**config.mk**
```make
export PLATFORM = asap7
export DESIGN_NAME = instr_queue
export DESIGN_NICKNAME = d
export VERILOG_FILES = /design/src/rtl/instr_queue.sv
export SDC_FILE = /design/constraint.sdc
export NUM_CORES = 1
export LEC_CHECK = 0
export BUFFER_PORTS_ARGS = -buffer_cell BUFx2_ASAP7_75t_R
export CORE_ASPECT_RATIO = 1.25
export CORE_MARGIN = 1
export CORE_UTILIZATION = 35
export CORNER = BC
export DETAILED_ROUTE_END_ITERATION = 10
export MAX_ROUTING_LAYER = M5
export PLACE_DENSITY = 0.64
export SLEW_MARGIN = 10
export SYNTH_ARGS = -nofsm -noshare
export SYNTH_HDL_FRONTEND = slang
export SYNTH_SLANG_ARGS = --single-unit
export TNS_END_PERCENT = 50
```
**constraint.sdc**
```tcl
# times in ps, capacitances in fF
create_clock -name clk -period 420 [get_ports clk]
set_input_delay 21 -clock clk [delete_from_list [all_inputs] [get_ports clk]]
set_output_delay 21 -clock clk [all_outputs]
set_load 2 [all_outputs]
```
**src/rtl/instr_queue.sv**
```systemverilog
// instr_queue: circular fetch-to-dispatch FIFO with fall-through head, early-full stall and sticky overflow
module instr_queue #(
  parameter int DEPTH = 8,
  parameter int PC_W = 32,
  parameter int INSTR_W = 32
) (
  input  logic                     clk,
  input  logic                     reset,
  input  logic                     flush,
  input  logic                     in_valid,
  input  logic [PC_W-1:0]          in_pc,
  input  logic [INSTR_W-1:0]       in_instr,
  output logic                     queue_full,
  output logic                     out_valid,
  input  logic                     out_ready,
  output logic [PC_W-1:0]          out_pc,
  output logic [INSTR_W-1:0]       out_instr,
  output logic [$clog2(DEPTH):0]   count,
  output logic                     overflow
);
  localparam int AW = $clog2(DEPTH);
  localparam int CW = AW + 1;
  localparam logic [AW:0] full_n = CW'(DEPTH);
  localparam logic [AW:0] thr_n = CW'(DEPTH - 1);
  logic [PC_W-1:0] pc_mem [DEPTH];
  logic [INSTR_W-1:0] instr_mem [DEPTH];
  logic [AW-1:0] head, tail;
  logic [AW:0] cnt;
  logic push, pop;
  always_comb begin
    out_valid = cnt != '0;
    pop = out_valid && out_ready;
    push = in_valid && (cnt != full_n || pop);
    out_pc = out_valid ? pc_mem[head] : '0;
    out_instr = out_valid ? instr_mem[head] : '0;
    queue_full = cnt >= thr_n;
    count = cnt;
  end
  always_ff @(posedge clk) begin
    if (reset) begin
      head <= '0;
      tail <= '0;
      cnt <= '0;
      overflow <= 1'b0;
    end else if (flush) begin
      head <= '0;
      tail <= '0;
      cnt <= '0;
    end else begin
      if (push) tail <= tail + 1'b1;
      if (pop) head <= head + 1'b1;
      cnt <= cnt + CW'(push) - CW'(pop);
      if (in_valid && cnt == full_n && !pop) overflow <= 1'b1;
    end
  end
  // storage is not reset; only pointers define what is valid
  always_ff @(posedge clk) begin
    if (push && !reset && !flush) begin
      pc_mem[tail] <= in_pc;
      instr_mem[tail] <= in_instr;
    end
  end
endmodule

```
**asap7_excerpts/config.mk**
```make
# From asap7/config.mk (excerpt)
# The design's config.mk overrides what is set with ?=.
export DONT_USE_CELLS          = *x1p*_ASAP7* *xp*_ASAP7*
export DONT_USE_CELLS          += SDF* ICG*
export IO_PLACER_H             ?= M4
export IO_PLACER_V             ?= M5
export MIN_ROUTING_LAYER       ?= M2
export MIN_CLK_ROUTING_LAYER   ?= M4
export MAX_ROUTING_LAYER       ?= M7
```
**asap7_excerpts/tech.lef**
```lef
# From asap7/lef/asap7_tech_1x_201209.lef (excerpt)
LAYER M2
  TYPE ROUTING ;
  DIRECTION HORIZONTAL ;
  WIDTH 0.018 ;
  PITCH 0.045 0.036 ;
END M2
LAYER M3
  TYPE ROUTING ;
  DIRECTION VERTICAL ;
  PITCH 0.036 ;
  WIDTH 0.018 ;
END M3
LAYER M4
  TYPE ROUTING ;
  DIRECTION HORIZONTAL ;
  PITCH 0.048 ;
  WIDTH 0.024 ;
END M4
LAYER M5
  TYPE ROUTING ;
  DIRECTION VERTICAL ;
  PITCH 0.048 ;
  WIDTH 0.024 ;
END M5
LAYER M6
  TYPE ROUTING ;
  DIRECTION HORIZONTAL ;
  PITCH 0.064 ;
  WIDTH 0.032 ;
END M6
LAYER M7
  TYPE ROUTING ;
  DIRECTION VERTICAL ;
  PITCH 0.064 ;
  WIDTH 0.032 ;
  TYPE ROUTING ;
  DIRECTION VERTICAL ;
END M7
# From asap7/lef/asap7sc7p5t_28_R_1x_220121a.lef (excerpt)
SITE asap7sc7p5t
  CLASS CORE ;
  SIZE 0.054 BY 0.270 ;
END asap7sc7p5t
```
**asap7_excerpts/setRC.tcl**
```tcl
# From asap7/setRC.tcl (excerpt)
# kohm/um and fF/um, for estimates until the routed wires are extracted.
set_layer_rc -layer M2 -resistance 4.62311E-02 -capacitance 1.84542E-01
set_layer_rc -layer M3 -resistance 3.63251E-02 -capacitance 1.53955E-01
set_layer_rc -layer M4 -resistance 2.03083E-02 -capacitance 1.89434E-01
set_layer_rc -layer M5 -resistance 1.93005E-02 -capacitance 1.71593E-01
set_layer_rc -layer M6 -resistance 1.18619E-02 -capacitance 1.76146E-01
set_layer_rc -layer M7 -resistance 1.25311E-02 -capacitance 1.47030E-01
set_wire_rc -signal -resistance 3.23151E-02 -capacitance 1.73323E-01
set_wire_rc -clock -resistance 5.13971E-02 -capacitance 1.44549E-01
```
**asap7_excerpts/cells.lib**
```liberty
/* Parts of the Liberty data used for synthesis and timing (excerpt, values as in the source). It
   holds, for a selection of cell families, the type with the most total area after synthesis (run
   1). Some cells of the worst setup path after layout (run 1) are included. Some of that path's
   arcs have their delay table, with only the index points near the path's slews and loads. Where
   several tables fit an arc's edges, the slowest sets its delay; tables that set no delay on this
   path are left out. All files have the units and conditions of the first. Everything else is left
   out. */
/* asap7/lib/NLDM/asap7sc7p5t_AO_RVT_FF_nldm_211120.lib.gz */
library (asap7sc7p5t_AO_RVT_FF_nldm_211120) {
  delay_model : table_lookup;
  capacitive_load_unit (1,ff);
  leakage_power_unit : "1pW";
  time_unit : "1ps";
  voltage_unit : "1V";
  input_threshold_pct_fall : 50;
  input_threshold_pct_rise : 50;
  nom_temperature : 0;
  nom_voltage : 0.77;
  output_threshold_pct_fall : 50;
  output_threshold_pct_rise : 50;
  slew_lower_threshold_pct_fall : 10;
  slew_lower_threshold_pct_rise : 10;
  slew_upper_threshold_pct_fall : 90;
  slew_upper_threshold_pct_rise : 90;
  operating_conditions (PVT_0P77V_0C) {
    process : 1;
    temperature : 0;
    voltage : 0.77;
  }
  lu_table_template (delay_template_7x7_x1) {
    variable_1 : input_net_transition;
    variable_2 : total_output_net_capacitance;
  }
  cell (AO33x2_ASAP7_75t_R) {
    area : 0.1458;
    pin (Y) {
      direction : output;
      function : "(A1 * A2 * A3) + (B1 * B2 * B3)";
      max_capacitance : 92.16;
      timing () {
        related_pin : "B1";
        timing_sense : positive_unate;
        timing_type : combinational;
        when : "(A1 * A2 * !A3 * B2 * B3)";
        cell_rise (delay_template_7x7_x1) {
          index_1 ("10, 20");
          index_2 ("1.44, 2.88");
          values ( \
            "22.5985, 25.8033", \
            "25.4585, 28.6548" \
          );
        }
      }
    }
    pin (A1) {
      direction : input;
      capacitance : 0.545852;
      rise_capacitance : 0.540959;
      fall_capacitance : 0.545852;
    }
    pin (A2) {
      direction : input;
      capacitance : 0.48147;
      rise_capacitance : 0.48147;
      fall_capacitance : 0.478782;
    }
    pin (A3) {
      direction : input;
      capacitance : 0.514887;
      rise_capacitance : 0.514887;
      fall_capacitance : 0.511435;
    }
    pin (B1) {
      direction : input;
      capacitance : 0.579361;
      rise_capacitance : 0.578952;
      fall_capacitance : 0.579361;
    }
    pin (B2) {
      direction : input;
      capacitance : 0.521092;
      rise_capacitance : 0.521092;
      fall_capacitance : 0.514242;
    }
    pin (B3) {
      direction : input;
      capacitance : 0.542474;
      rise_capacitance : 0.542474;
      fall_capacitance : 0.534776;
    }
  }
  cell (AOI21x1_ASAP7_75t_R) {
    area : 0.11664;
    leakage_power () {
      value : 80.7926;
    }
    pin (Y) {
      direction : output;
      function : "(!A1 * !B) + (!A2 * !B)";
      max_capacitance : 23.04;
    }
    pin (A1) {
      direction : input;
      capacitance : 1.23979;
      rise_capacitance : 1.22328;
      fall_capacitance : 1.23979;
    }
    pin (A2) {
      direction : input;
      capacitance : 1.08977;
      rise_capacitance : 1.08884;
      fall_capacitance : 1.08977;
    }
    pin (B) {
      direction : input;
      capacitance : 1.24162;
      rise_capacitance : 1.24162;
      fall_capacitance : 1.23913;
    }
  }
}
/* asap7/lib/NLDM/asap7sc7p5t_INVBUF_RVT_FF_nldm_220122.lib.gz */
library (asap7sc7p5t_INVBUF_RVT_FF_nldm_211120) {
  lu_table_template (delay_template_7x7_x1) {
    variable_1 : input_net_transition;
    variable_2 : total_output_net_capacitance;
  }
  cell (BUFx6f_ASAP7_75t_R) {
    area : 0.1458;
    pin (Y) {
      direction : output;
      function : "A";
      max_capacitance : 184.32;
      timing () {
        related_pin : "A";
        timing_sense : positive_unate;
        timing_type : combinational;
        cell_fall (delay_template_7x7_x1) {
          index_1 ("40, 80, 160");
          index_2 ("92.16, 184.32");
          values ( \
            "57.9089, 94.2168", \
            "64.7215, 101.006", \
            "74.0139, 110.301" \
          );
        }
      }
    }
    pin (A) {
      direction : input;
      capacitance : 1.33316;
      rise_capacitance : 1.33316;
      fall_capacitance : 1.32962;
    }
  }
}
/* asap7/lib/NLDM/asap7sc7p5t_OA_RVT_FF_nldm_211120.lib.gz */
library (asap7sc7p5t_OA_RVT_FF_nldm_211120) {
  lu_table_template (delay_template_7x7_x1) {
    variable_1 : input_net_transition;
    variable_2 : total_output_net_capacitance;
  }
  cell (OA21x2_ASAP7_75t_R) {
    area : 0.10206;
    pin (Y) {
      direction : output;
      function : "(A1 * B) + (A2 * B)";
      max_capacitance : 92.16;
      timing () {
        related_pin : "A1";
        timing_sense : positive_unate;
        timing_type : combinational;
        cell_rise (delay_template_7x7_x1) {
          index_1 ("10, 20, 40");
          index_2 ("1.44, 2.88, 5.76");
          values ( \
            "17.2546, 19.8084, 24.1784", \
            "20.0816, 22.6091, 26.9702", \
            "24.225, 26.8158, 31.2289" \
          );
        }
      }
    }
    pin (A1) {
      direction : input;
      capacitance : 0.618357;
      rise_capacitance : 0.61012;
      fall_capacitance : 0.618357;
    }
    pin (A2) {
      direction : input;
      capacitance : 0.64849;
      rise_capacitance : 0.64849;
      fall_capacitance : 0.648421;
    }
    pin (B) {
      direction : input;
      capacitance : 0.636321;
      rise_capacitance : 0.636321;
      fall_capacitance : 0.629252;
    }
  }
}
/* asap7/lib/NLDM/asap7sc7p5t_SIMPLE_RVT_FF_nldm_211120.lib.gz */
library (asap7sc7p5t_SIMPLE_RVT_FF_nldm_250407) {
  lu_table_template (delay_template_7x7) {
    variable_1 : input_net_transition;
    variable_2 : total_output_net_capacitance;
  }
  cell (NAND2x1_ASAP7_75t_R) {
    area : 0.08748;
    cell_leakage_power : 73.0228;
    leakage_power () {
      value : 73.0228;
    }
    pin (Y) {
      direction : output;
      function : "(!A) + (!B)";
      max_capacitance : 46.08;
      timing () {
        related_pin : "B";
        timing_sense : negative_unate;
        timing_type : combinational;
        cell_rise (delay_template_7x7) {
          index_1 ("20, 40, 80, 160");
          index_2 ("0.72, 1.44");
          values ( \
            "10.0462, 12.84", \
            "13.3297, 16.99", \
            "18.2496, 23.0692", \
            "25.8527, 32.0535" \
          );
        }
      }
    }
    pin (A) {
      direction : input;
      capacitance : 1.07898;
      rise_capacitance : 1.07898;
      fall_capacitance : 1.04531;
    }
    pin (B) {
      direction : input;
      capacitance : 1.08055;
      rise_capacitance : 1.07894;
      fall_capacitance : 1.08055;
    }
  }
}
/* asap7/lib/NLDM/asap7sc7p5t_SEQ_RVT_FF_nldm_220123.lib */
library (asap7sc7p5t_SEQ_RVT_FF_nldm_220123) {
  lu_table_template (delay_template_7x7) {
    variable_1 : input_net_transition;
    variable_2 : total_output_net_capacitance;
  }
  cell (DFFHQNx1_ASAP7_75t_R) {
    area : 0.2916;
    leakage_power () {
      value : 150.698;
    }
    pin (QN) {
      direction : output;
      function : "IQN";
      max_capacitance : 46.08;
    }
    pin (CLK) {
      direction : input;
      capacitance : 0.52201;
      rise_capacitance : 0.517449;
      fall_capacitance : 0.52201;
    }
    pin (D) {
      direction : input;
      capacitance : 0.62135;
      rise_capacitance : 0.62135;
      fall_capacitance : 0.619256;
    }
    ff (IQN,IQNN) {
      clocked_on : "CLK";
      next_state : "!D";
    }
  }
  cell (DFFHQNx3_ASAP7_75t_R) {
    area : 0.32076;
    pin (QN) {
      direction : output;
      function : "IQN";
      max_capacitance : 92.16;
      timing () {
        related_pin : "CLK";
        timing_sense : non_unate;
        timing_type : rising_edge;
        cell_fall (delay_template_7x7) {
          index_1 ("5, 10, 20");
          index_2 ("11.52, 23.04, 46.08, 92.16");
          values ( \
            "62.8761, 75.4784, 96.2935, 133.719", \
            "64.429, 77.0307, 97.8487, 135.27", \
            "67.1793, 79.7628, 100.596, 138.019" \
          );
        }
      }
    }
    pin (CLK) {
      direction : input;
      capacitance : 0.522174;
      rise_capacitance : 0.518012;
      fall_capacitance : 0.522174;
    }
    pin (D) {
      direction : input;
      capacitance : 0.621641;
      rise_capacitance : 0.621641;
      fall_capacitance : 0.619516;
    }
    ff (IQN,IQNN) {
      clocked_on : "CLK";
      next_state : "!D";
    }
  }
}
```
# The excerpt's cells in the synthesized netlist (run 1)
[synth_cell_usage]
columns = ["lib_cell", "n", "total_area_um2"]
rows = [
  ["DFFHQNx1", 526, 153.382],
  ["NAND2x1", 516, 45.140],
  ["AOI21x1", 257, 29.976],
  ["AO33x2", 128, 18.662],
  ["OA21x2", 66, 6.736],
  ["BUFx6f", 17, 2.479],
  ["other types (26)", 1342, 113.199],
  ["all cells", 2852, 369.574],
]

# Slew, load and delay along the final worst setup path (run 1)
# Extracted parasitics: loads include the wires, and delays are computed at the effective capacitance, not at the whole load.
[layout_launch]
path_kind = "reg-to-output"
launch_clk_at_ps = 77.5
[layout_arcs]
columns = ["lib_cell", "pins", "edges", "input_wire_delay_ps", "input_transition_ps", "fanout", "output_load_fF", "arc_delay_ps"]
rows = [
  ["DFFHQNx3", "CLK to QN", "rise to fall", 0.0, 15.3, 19, 26.04, 73.7],
  ["BUFx6f", "A to Y", "fall to fall", 5.3, 71.6, 73, 94.41, 35.3],
  ["BUFx3", "A to Y", "fall to fall", 53.8, 182.5, 20, 26.43, 56.0],
  ["NAND2x1", "B to Y", "fall to rise", 12.5, 66.0, 1, 0.66, 16.2],
  ["AO33x2", "B1 to Y", "rise to rise", 0.0, 17.5, 1, 0.64, 23.0],
  ["OA21x2", "A1 to Y", "rise to rise", 0.0, 11.7, 1, 2.35, 19.1],
  ["BUFx2", "A to Y", "rise to rise", 0.7, 13.3, 1, 2.17, 16.4],
]
[layout_path_end]
t_arrival_ps = 389.6
t_required_ps = 399.0
path_slack_ps = 9.4

==> results of run 1 <==
registers in the layout, indices dropped and copies added (netlist names), named ones only:
name       count
tail           3
instr_mem    256
pc_mem       256
count          4
overflow       1
head           3
synthesized netlist by cell type:
cell / number / area share, %
NAND3x2: 1 / 0.079
INVx1: 270 / 3.2
OA211x2: 3 / 0.095
AO21x2: 201 / 5.6
OAI21x1: 3 / 0.095
BUFx2: 173 / 3.4
AO31x2: 2 / 0.13
AND3x1: 266 / 6.3
FAx1: 1 / 0.055
AND2x2: 6 / 0.14
XNOR2x2: 4 / 0.17
NOR3x1: 1 / 0.043
XOR2x2: 2 / 0.087
NAND2x1: 516 / 12
BUFx6f: 17 / 0.67
BUFx3: 20 / 0.47
NOR2x1: 4 / 0.095
AOI21x1: 257 / 8.1
AND2x4: 4 / 0.16
AND4x1: 1 / 0.028
OR3x1: 5 / 0.12
AO33x2: 128 / 5.0
AO21x1: 315 / 7.5
DFFHQNx1: 526 / 42
OR2x6: 1 / 0.047
AND5x1: 1 / 0.032
BUFx12f: 26 / 1.8
OA21x2: 66 / 1.8
BUFx4f: 23 / 0.73
NAND2x2: 4 / 0.16
OR4x1: 4 / 0.11
BUFx5: 1 / 0.032
per-layer routing:
metal	track usage, %	wire [um]	vias to the layer above
M1	-	-	10300
M2	22.1	3780	15000
M3	20.0	4760	1309
M4	1.16	694	106
M5	0.946	131	0
M6	-	0	0
M7	-	0	-
power breakdown:
group	internal, uW	switching [uW]
clock network	812	711
logic	366	286
registers	2120	111
total	3300	1110
cells by family after synthesis:
group	Yosys count	synth area share [%]
flip-flops	526	41.5
buffers and inverters	530	10.4
AO/OA/AOI/OAI	975	28.3
AND/OR/NAND/NOR	814	19.5
XOR/XNOR	6	0.260
adder cells (fa/ha/maj)	1	0.0552
stage by stage:
step                total power (uW)  instances  hold slack, ps  setup WS, ps  utilization, %
floorplan                       2780       2852            15.7           191               -
global placement                2880       3121            33.5           122            35.3
detailed placement              2890       3121            33.8           119            35.3
CTS                             4420       3506           0.390          41.5            38.8
global route                    4510       3506           0.270          24.1            38.8
finish                          4410       3506            2.46          9.36            38.8
area by class of cell:
type / instances / area share (%)
repair buffers: 526 / 9.97
clock inverters: 8 / 0.319
clock buffers: 44 / 2.89
well taps: 336 / 2.41
flip-flops and latches: 526 / 37.7
multi-input cells: 1796 / 43.8
inverters: 270 / 2.91
timing repair:
item,CTS,global route
hold endpoints to repair,526,0
setup buffers,0,0
hold buffers,333,0
resized for setup,0,0
how the worst min path moves through the flow:
stage / slack (ps) / endpoint
detailed placement: 34 / overflow
global route: 0.3 / pc_mem[3][26]
floorplan: 16 / overflow
global placement: 33 / overflow
finish: 2 / pc_mem[3][26]
CTS: 0.4 / pc_mem[6][26]
critical path, delay by kind of cell (launching register included):
| kind | cells | cell delay, ps |
|---|---|---|
| AO/OA/AOI/OAI | 2 | 42 |
| buffers and inverters | 3 | 108 |
| flip-flops | 1 | 74 |
| AND/OR/NAND/NOR | 1 | 16 |
==> impl_metrics.toml, run 1 <==
[die]
fp-row-count = 134
core-area_um2 = 1050
design.die.area_um2 = 1190
dieHeight_um = 38.3
ios = 140
dieWidth_um = 31.1
initial_core_util_pct = 35.2

[layout]
synthToLayoutAreaGrowth_pct = 10.2
drive_gt1_share_pct = 31.8
nets = 3218
final_area_um2 = 407
final_common_cell = "DFFHQNx1"
multi_input_area_um2 = 179
antenna_cells = 0
fill_cells = 5118
regArea_um2 = 153
final_cell_mix = "DFFHQNx1, NAND2x1, BUFx2"

[worst_setup_path]
worstRegToRegCells = 5
worstPathRequired_ps = 399
critPathCaptureType = "primary output"
r2r-start = "count[2]"
startpoint_type = "register"
cp_cell_sequence = "BUFx6f, BUFx3, NAND2x1, AO33x2, OA21x2, BUFx2"
crit_type = "register to primary output"
rr_endpoint = "instr_mem[4][0]"
cp-endpoint = "out_pc[7]"
crit_arrival_ps = 390
cp_max_fo = 73
slowest_stage = "DFFHQNx3"
slowest_delay_ps = 74
reg2reg_slack_ps = 102

[detailed_routing]
vias_per_cell = 7.61
vias = 26700
wl_um = 9360
dr.pass1.iters = 4
wl_per_cell_um = 2.67
route.detailed.drc = 0
drtAntennaViolNets = 0
drtIter0Drc = 654

[timing]
period_minus_slack_ps = 411
slew_headroom_pct = 13.1
finalSetupViolCount = 0
fin_crit_sh_pct = 97.8
setup-tns-final_ps = 0
fmax_mhz = 2440
drv_slew = 0
tightestPinTransition_ps = 278
rsz0062_at_grt = "false"
fin_skew_ps = 9.10
finalHoldViolCount = 0

[worst_hold_path]
hp-start = "in_pc[26]"
whs_path_depth = 5
min_path_type = "primary input to register"

[global_route]
grt_use_total_pct = 12.0
overflow = 0
grt_pass1_wl_um = 13900
grt_start_max_net_pins = 76
grt_pass1_vias = 24600

[synth]
avgSynthCellArea_um2 = 0.130
ys.warnings.count = 1
ys_seq_area_share_pct = 41.5
ys_types = 32
synth-seq-cells = 526
netlist_instances = 2852
synth_area_um2 = 370
synth.net_count = 2922

[placement]
gp_congestion = 0.565
io_buffers = 139
dpl.hpwl_um = 4820
post_dp_cell_area_um2 = 370

[clock_network]
clockBufferDepth = 3
cts_buffers = 28
clk_pin_slew_ps = 18
cts_root_buf = "BUFx8"
cts_tree = "done"
insertion_delay_ps = 79
clkSinkCount = 526
h-tree-depth = 1

[outcome]
status = "finished clean"

[power]
irDropWorstVdd_v = 0.00577
p_per_area_nw_per_um2 = 10800
p_leak_uw = 0.267

[job]
cap_violations = 0
No activity file was read; power rests on OpenSTA's default activity.
==> inputs of run 2 (changes only) <==
--- a/config.mk
+++ b/config.mk
@@ -8,11 +8,11 @@
 export BUFFER_PORTS_ARGS = -buffer_cell BUFx2_ASAP7_75t_R
 export CORE_ASPECT_RATIO = 1.25
 export CORE_MARGIN = 1
-export CORE_UTILIZATION = 35
+export CORE_UTILIZATION = 33
 export CORNER = BC
 export DETAILED_ROUTE_END_ITERATION = 10
 export MAX_ROUTING_LAYER = M5
-export PLACE_DENSITY = 0.64
+export PLACE_DENSITY = 0.61
 export SLEW_MARGIN = 10
 export SYNTH_ARGS = -nofsm -noshare
 export SYNTH_HDL_FRONTEND = slang
==> run 2 against run 1 <==
Total power decreased by 2.0%. Largest power group unchanged. Worst setup slack improved by 23 ps. Critical path depth unchanged. Fmax increased by 5.9%. Clock power decreased by 6%. Largest cell class unchanged. First-iteration DRC count decreased by 16%. Via count decreased by 0.49%. Sequential power about the same.
==> impl_metrics.toml, run 2 (synthesis results as in run 1) <==
[detailed_routing]
drtIter0Drc = 551
route.detailed.drc = 0
wl_per_cell_um = 2.64
wl_m2_um = 3810
wl_um = 9220
vias_per_cell = 7.60
wl_m3_um = 4650
route.m4.wl_um = 626
drtAntennaViolNets = 0
vias = 26600
dr.pass1.iters = 4

[worst_setup_path]
worstPathRequired_ps = 399
slowest_delay_ps = 78
startpoint_type = "register"
cp_max_fo = 76
cp_cell_sequence = "INVx3, BUFx24, NAND2x1, AO33x2, OA21x2, BUFx2"
critPathCaptureType = "primary output"
slowest_stage = "DFFHQNx3"
crit_arrival_ps = 367
crit_type = "register to primary output"

[timing]
tightestPinTransition_ps = 270
period_minus_slack_ps = 388
finalSetupViolCount = 0
timing.hold.ws_ps = 3.76
fin_skew_ps = 9.71
slew_headroom_pct = 15.8
rsz0062_at_grt = "false"
setup-tns-final_ps = 0
drv_slew = 0
fin_crit_sh_pct = 92.4
finalHoldViolCount = 0
fmax_mhz = 2580

[placement]
io_buffers = 139
dpl.hpwl_um = 4970
gp_congestion = 0.570

[clock_network]
cts_buffers = 29
h-tree-depth = 1
clockBufferDepth = 3
cts_tree = "done"
clkSinkCount = 526
clk_pin_slew_ps = 15
cts_setup_buffers = 0
cts_root_buf = "BUFx8"
insertion_delay_ps = 79
ctsResizeCount = 0

[die]
design.die.area_um2 = 1260
initial_core_util_pct = 33.2
ios = 140
dieHeight_um = 39.4
dieWidth_um = 31.9
core-area_um2 = 1110
fp-row-count = 138

[power]
p_comb_share_pct = 15.1
pwr-share-clk_pct = 33.2
p_per_area_nw_per_um2 = 10700
p_switching_uw = 1090
p_int_uw = 3230
p_sw_share_pct = 25.2
irDropWorstVdd_v = 0.00398
seqPwrFrac_pct = 51.7
p_leak_uw = 0.265

[global_route]
grt_use_total_pct = 11.1
grt_start_max_net_pins = 115
grt_pass1_wl_um = 13900
overflow = 0
grt_pass1_vias = 24300

[layout]
final_common_cell = "DFFHQNx1"
final_cell_mix = "DFFHQNx1, NAND2x1, BUFx2"
antenna_cells = 0
drive_gt1_share_pct = 31.4
nets = 3202
synthToLayoutAreaGrowth_pct = 9.60

[job]
cap_violations = 0

[outcome]
status = "finished clean"

[worst_hold_path]
min_path_type = "primary input to register"
[run 2: what timing repair did]
action	4_1_cts	5_1_grt
setup endpoints to repair	0	0
endpoints found under the hold margin	526	1
hold buffers	325	1
[run 2: path summary, 6_finish.rpt]
path,start,to,slack [ps],cells after the start
worst max-delay path,register,out_pc[19],32,6
worst max register to register,count[2],instr_mem[0][7],92,5
worst min-delay path,in_pc[27],pc_mem[3][27],4,5
worst min register to register,head[1],register,43,2
[run 2: worst max-delay path, delay by kind of cell (launching register included)]
| kind | cells | cell delay, ps |
|---|---|---|
| DFF | 1 | 78 |
| and+or+nand+nor | 1 | 10 |
| buffers and inverters | 3 | 109 |
| AOI/OAI and AO/OA | 2 | 51 |
[run 2: power by group through the flow]
stage / registers [uW] / logic (uW) / clock network [uW]
final: 2230 / 652 / 1430
after global routing: 2240 / 683 / 1500
after CTS: 2240 / 652 / 1450
after detailed placement: 2300 / 589 / 0
after global placement: 2300 / 589 / 0
after floorplan: 2290 / 493 / 0
[run 2: layer usage]
metal  GRT usage, %  part of all wire, %  up-vias
M7                -                    0        -
M6                -                    0        0
M5            0.882                  1.5        0
M4             1.15                  6.8      110
M3             18.3                   50     1260
M2             20.6                   41    14900
M1                -                    -    10300
[run 2: per-stage QoR]
| step | power, uW | instance area (um2) | setup WS, ps | util [%] | cells |
|---|---|---|---|---|---|
| after floorplan | 2780 | 370 | 191 | - | 2852 |
| after global routing | 4420 | 405 | 18.0 | 36.4 | 3497 |
| after global placement | 2890 | 369 | 125 | 33.2 | 3121 |
| after detailed placement | 2890 | 369 | 122 | 33.2 | 3121 |
| final | 4320 | 405 | 32.1 | 36.4 | 3497 |
| after CTS | 4340 | 405 | 36.3 | 36.4 | 3496 |
[run 2: layout make-up]
type / instances / area, um2
Clock buffer: 42 / 10.9
Clock inverter: 8 / 0.962
Fill cell: 5326 / 708
Inverter: 270 / 11.9
Multi-Input combinational cell: 1796 / 179
Sequential cell: 526 / 153
Tap cell: 346 / 10.1
Timing Repair Buffer: 509 / 39.3
==> inputs of run 3 (changes only) <==
--- a/config.mk
+++ b/config.mk
@@ -6,13 +6,16 @@
 export NUM_CORES = 1
 export LEC_CHECK = 0
 export BUFFER_PORTS_ARGS = -buffer_cell BUFx2_ASAP7_75t_R
+export CELL_PAD_IN_SITES_DETAIL_PLACEMENT = 0
+export CELL_PAD_IN_SITES_GLOBAL_PLACEMENT = 1
 export CORE_ASPECT_RATIO = 1.25
 export CORE_MARGIN = 1
 export CORE_UTILIZATION = 33
 export CORNER = BC
 export DETAILED_ROUTE_END_ITERATION = 10
+export HOLD_SLACK_MARGIN = 12.0
 export MAX_ROUTING_LAYER = M5
-export PLACE_DENSITY = 0.61
+export PLACE_DENSITY = 0.7
 export SLEW_MARGIN = 10
 export SYNTH_ARGS = -nofsm -noshare
 export SYNTH_HDL_FRONTEND = slang
==> constraint.sdc (replaced) <==
# times in ps, capacitances in fF
create_clock -name clk -period 431 [get_ports clk]
set_input_delay 21.55 -clock clk [delete_from_list [all_inputs] [get_ports clk]]
set_output_delay 21.55 -clock clk [all_outputs]
set_load 2 [all_outputs]
==> run 3 against run 2 <==
Die area unchanged. First-iteration DRC count increased by 5.6%. Core utilization increased by 0.67 points. Total power increased by 0.61%. Via count increased by 0.87%. Clock skew decreased by 0.33 ps. Routed wire length increased by 3.8%. Critical path depth decreased by 1. Largest cell class unchanged. Count of clock-buffer cells in the layout increased by 8. Global-route usage increased by 0.44 points.
==> impl_metrics.toml, run 3 (synthesis results as in run 1) <==
[layout]
final_common_cell = "BUFx2"
final_cell_mix = "BUFx2, DFFHQNx1, NAND2x1"
nets = 3279
final_area_um2 = 413
drive_gt1_share_pct = 33.1
finish.utilization_pct = 37.1
antenna_cells = 0
synthToLayoutAreaGrowth_pct = 11.6

[worst_setup_path]
slowest_delay_ps = 79
startpoint_type = "register"
cp_cell_sequence = "BUFx6f, NAND2x1, AO33x2, OA21x2, BUFx2"
path_delay_family = "flip-flops"
critPathCaptureType = "primary output"
crit_arrival_ps = 382
cp_max_fo = 75
path_buf_inv = 2
slowest_stage = "DFFHQNx3"
crit_type = "register to primary output"
worstPathRequired_ps = 409

[timing]
fmax_mhz = 2480
period_minus_slack_ps = 404
drv_slew = 0
setup-tns-final_ps = 0
finalHoldViolCount = 0
rsz0062_at_grt = "false"
slew_headroom_pct = 13.4
tightestPinTransition_ps = 277
finalSetupViolCount = 0
fin_skew_ps = 9.38
fin_crit_sh_pct = 93.7

[clock_network]
cts_tree = "done"
clkSinkCount = 526
clockBufferDepth = 3
h-tree-depth = 1
cts_root_buf = "BUFx8"
clk_pin_slew_ps = 19
cts_buffers = 30
insertion_delay_ps = 79

[placement]
gp_congestion = 0.557
io_buffers = 139
post_dp_cell_area_um2 = 370
dpl.hpwl_um = 4950

[power]
irDropWorstVdd_v = 0.00586
power_uw = 4340
seqPwrFrac_pct = 50.1
p_int_uw = 3260
p_sw_share_pct = 24.8
pwr-share-clk_pct = 34.9
p_switching_uw = 1080
p_comb_share_pct = 15.0
p_leak_uw = 0.271
p_per_area_nw_per_um2 = 10500

[outcome]
status = "finished clean"

[global_route]
grt_use_total_pct = 11.5
use_m4_pct = 1.20
overflow = 0
grt_use_m2_pct = 21.1
grt_pass1_wl_um = 14300
grt_start_max_net_pins = 133
grt_pass1_vias = 24600
use_m3_pct = 19.3
grt-busiest-layer = "M2"

[detailed_routing]
vias_per_cell = 7.49
route.detailed.drc = 0
drtIter0Drc = 582
dr.pass1.iters = 4
wl_per_cell_um = 2.68
wl_um = 9570
vias = 26800
drtAntennaViolNets = 0

[die]
ios = 140
initial_core_util_pct = 33.2
dieWidth_um = 31.9
dieHeight_um = 39.4
fp-row-count = 138
design.die.area_um2 = 1260
core-area_um2 = 1110

[worst_hold_path]
min_path_type = "primary input to register"

[job]
cap_violations = 0
[run 3: area by class of cell]
cell class	count	area (um2)
clock buffer	50	12.7
clock inverter	3	0.365
fill	5510	700
inverter	270	11.9
multi-input combinational	1796	179
sequential	526	153
tap	346	10.1
timing repair buffer	585	45.7
[run 3: final timing paths]
path                 from  cells past startpoint  slack [ps]                to
max              register                      5          27        out_pc[17]
min          in_instr[14]                      6          15  instr_mem[7][14]
max reg2reg      count[3]                      7          98     pc_mem[6][27]
min reg2reg       head[1]                      2          46          register
[run 3: per-stage QoR]
| step | std cells | hold WS, ps | worst slack [ps] |
|---|---|---|---|
| finish | 3576 | 15.2 | 27.2 |
| global route | 3576 | 12.8 | 20.7 |
| CTS | 3573 | 12.1 | 47.1 |
| detailed placement | 3122 | 33.7 | 139 |
| global placement | 3122 | 33.3 | 141 |
| floorplan | 2852 | 16.3 | 202 |
[run 3: timing repair]
action	4_1_cts	5_1_grt
resized for setup	0	0
hold buffers	398	2
endpoints found under the hold margin	526	2
setup buffers	0	0
[run 3: worst reg2reg max path: cells and delay by family, from the launching register on]
kind                   cells  stage delay [ps]
AOI/OAI and AO/OA          3              158
and+or+nand+nor            1               30
buffers and inverters      3               76
DFF                        1               56
[run 3: layer usage]
metal	wire (um)	up-vias
M7	0	-
M6	0	0
M5	152	0
M4	596	119
M3	4880	1163
M2	3940	15100
M1	-	10400
[run 3: power by group through the flow]
stage | clock [uW] | combinational, uW | sequential (uW)
after floorplan | 0 | 481 | 2230
after global placement | 0 | 576 | 2240
after detailed placement | 0 | 576 | 2240
after CTS | 1530 | 655 | 2180
after global routing | 1570 | 685 | 2180
final | 1510 | 652 | 2180
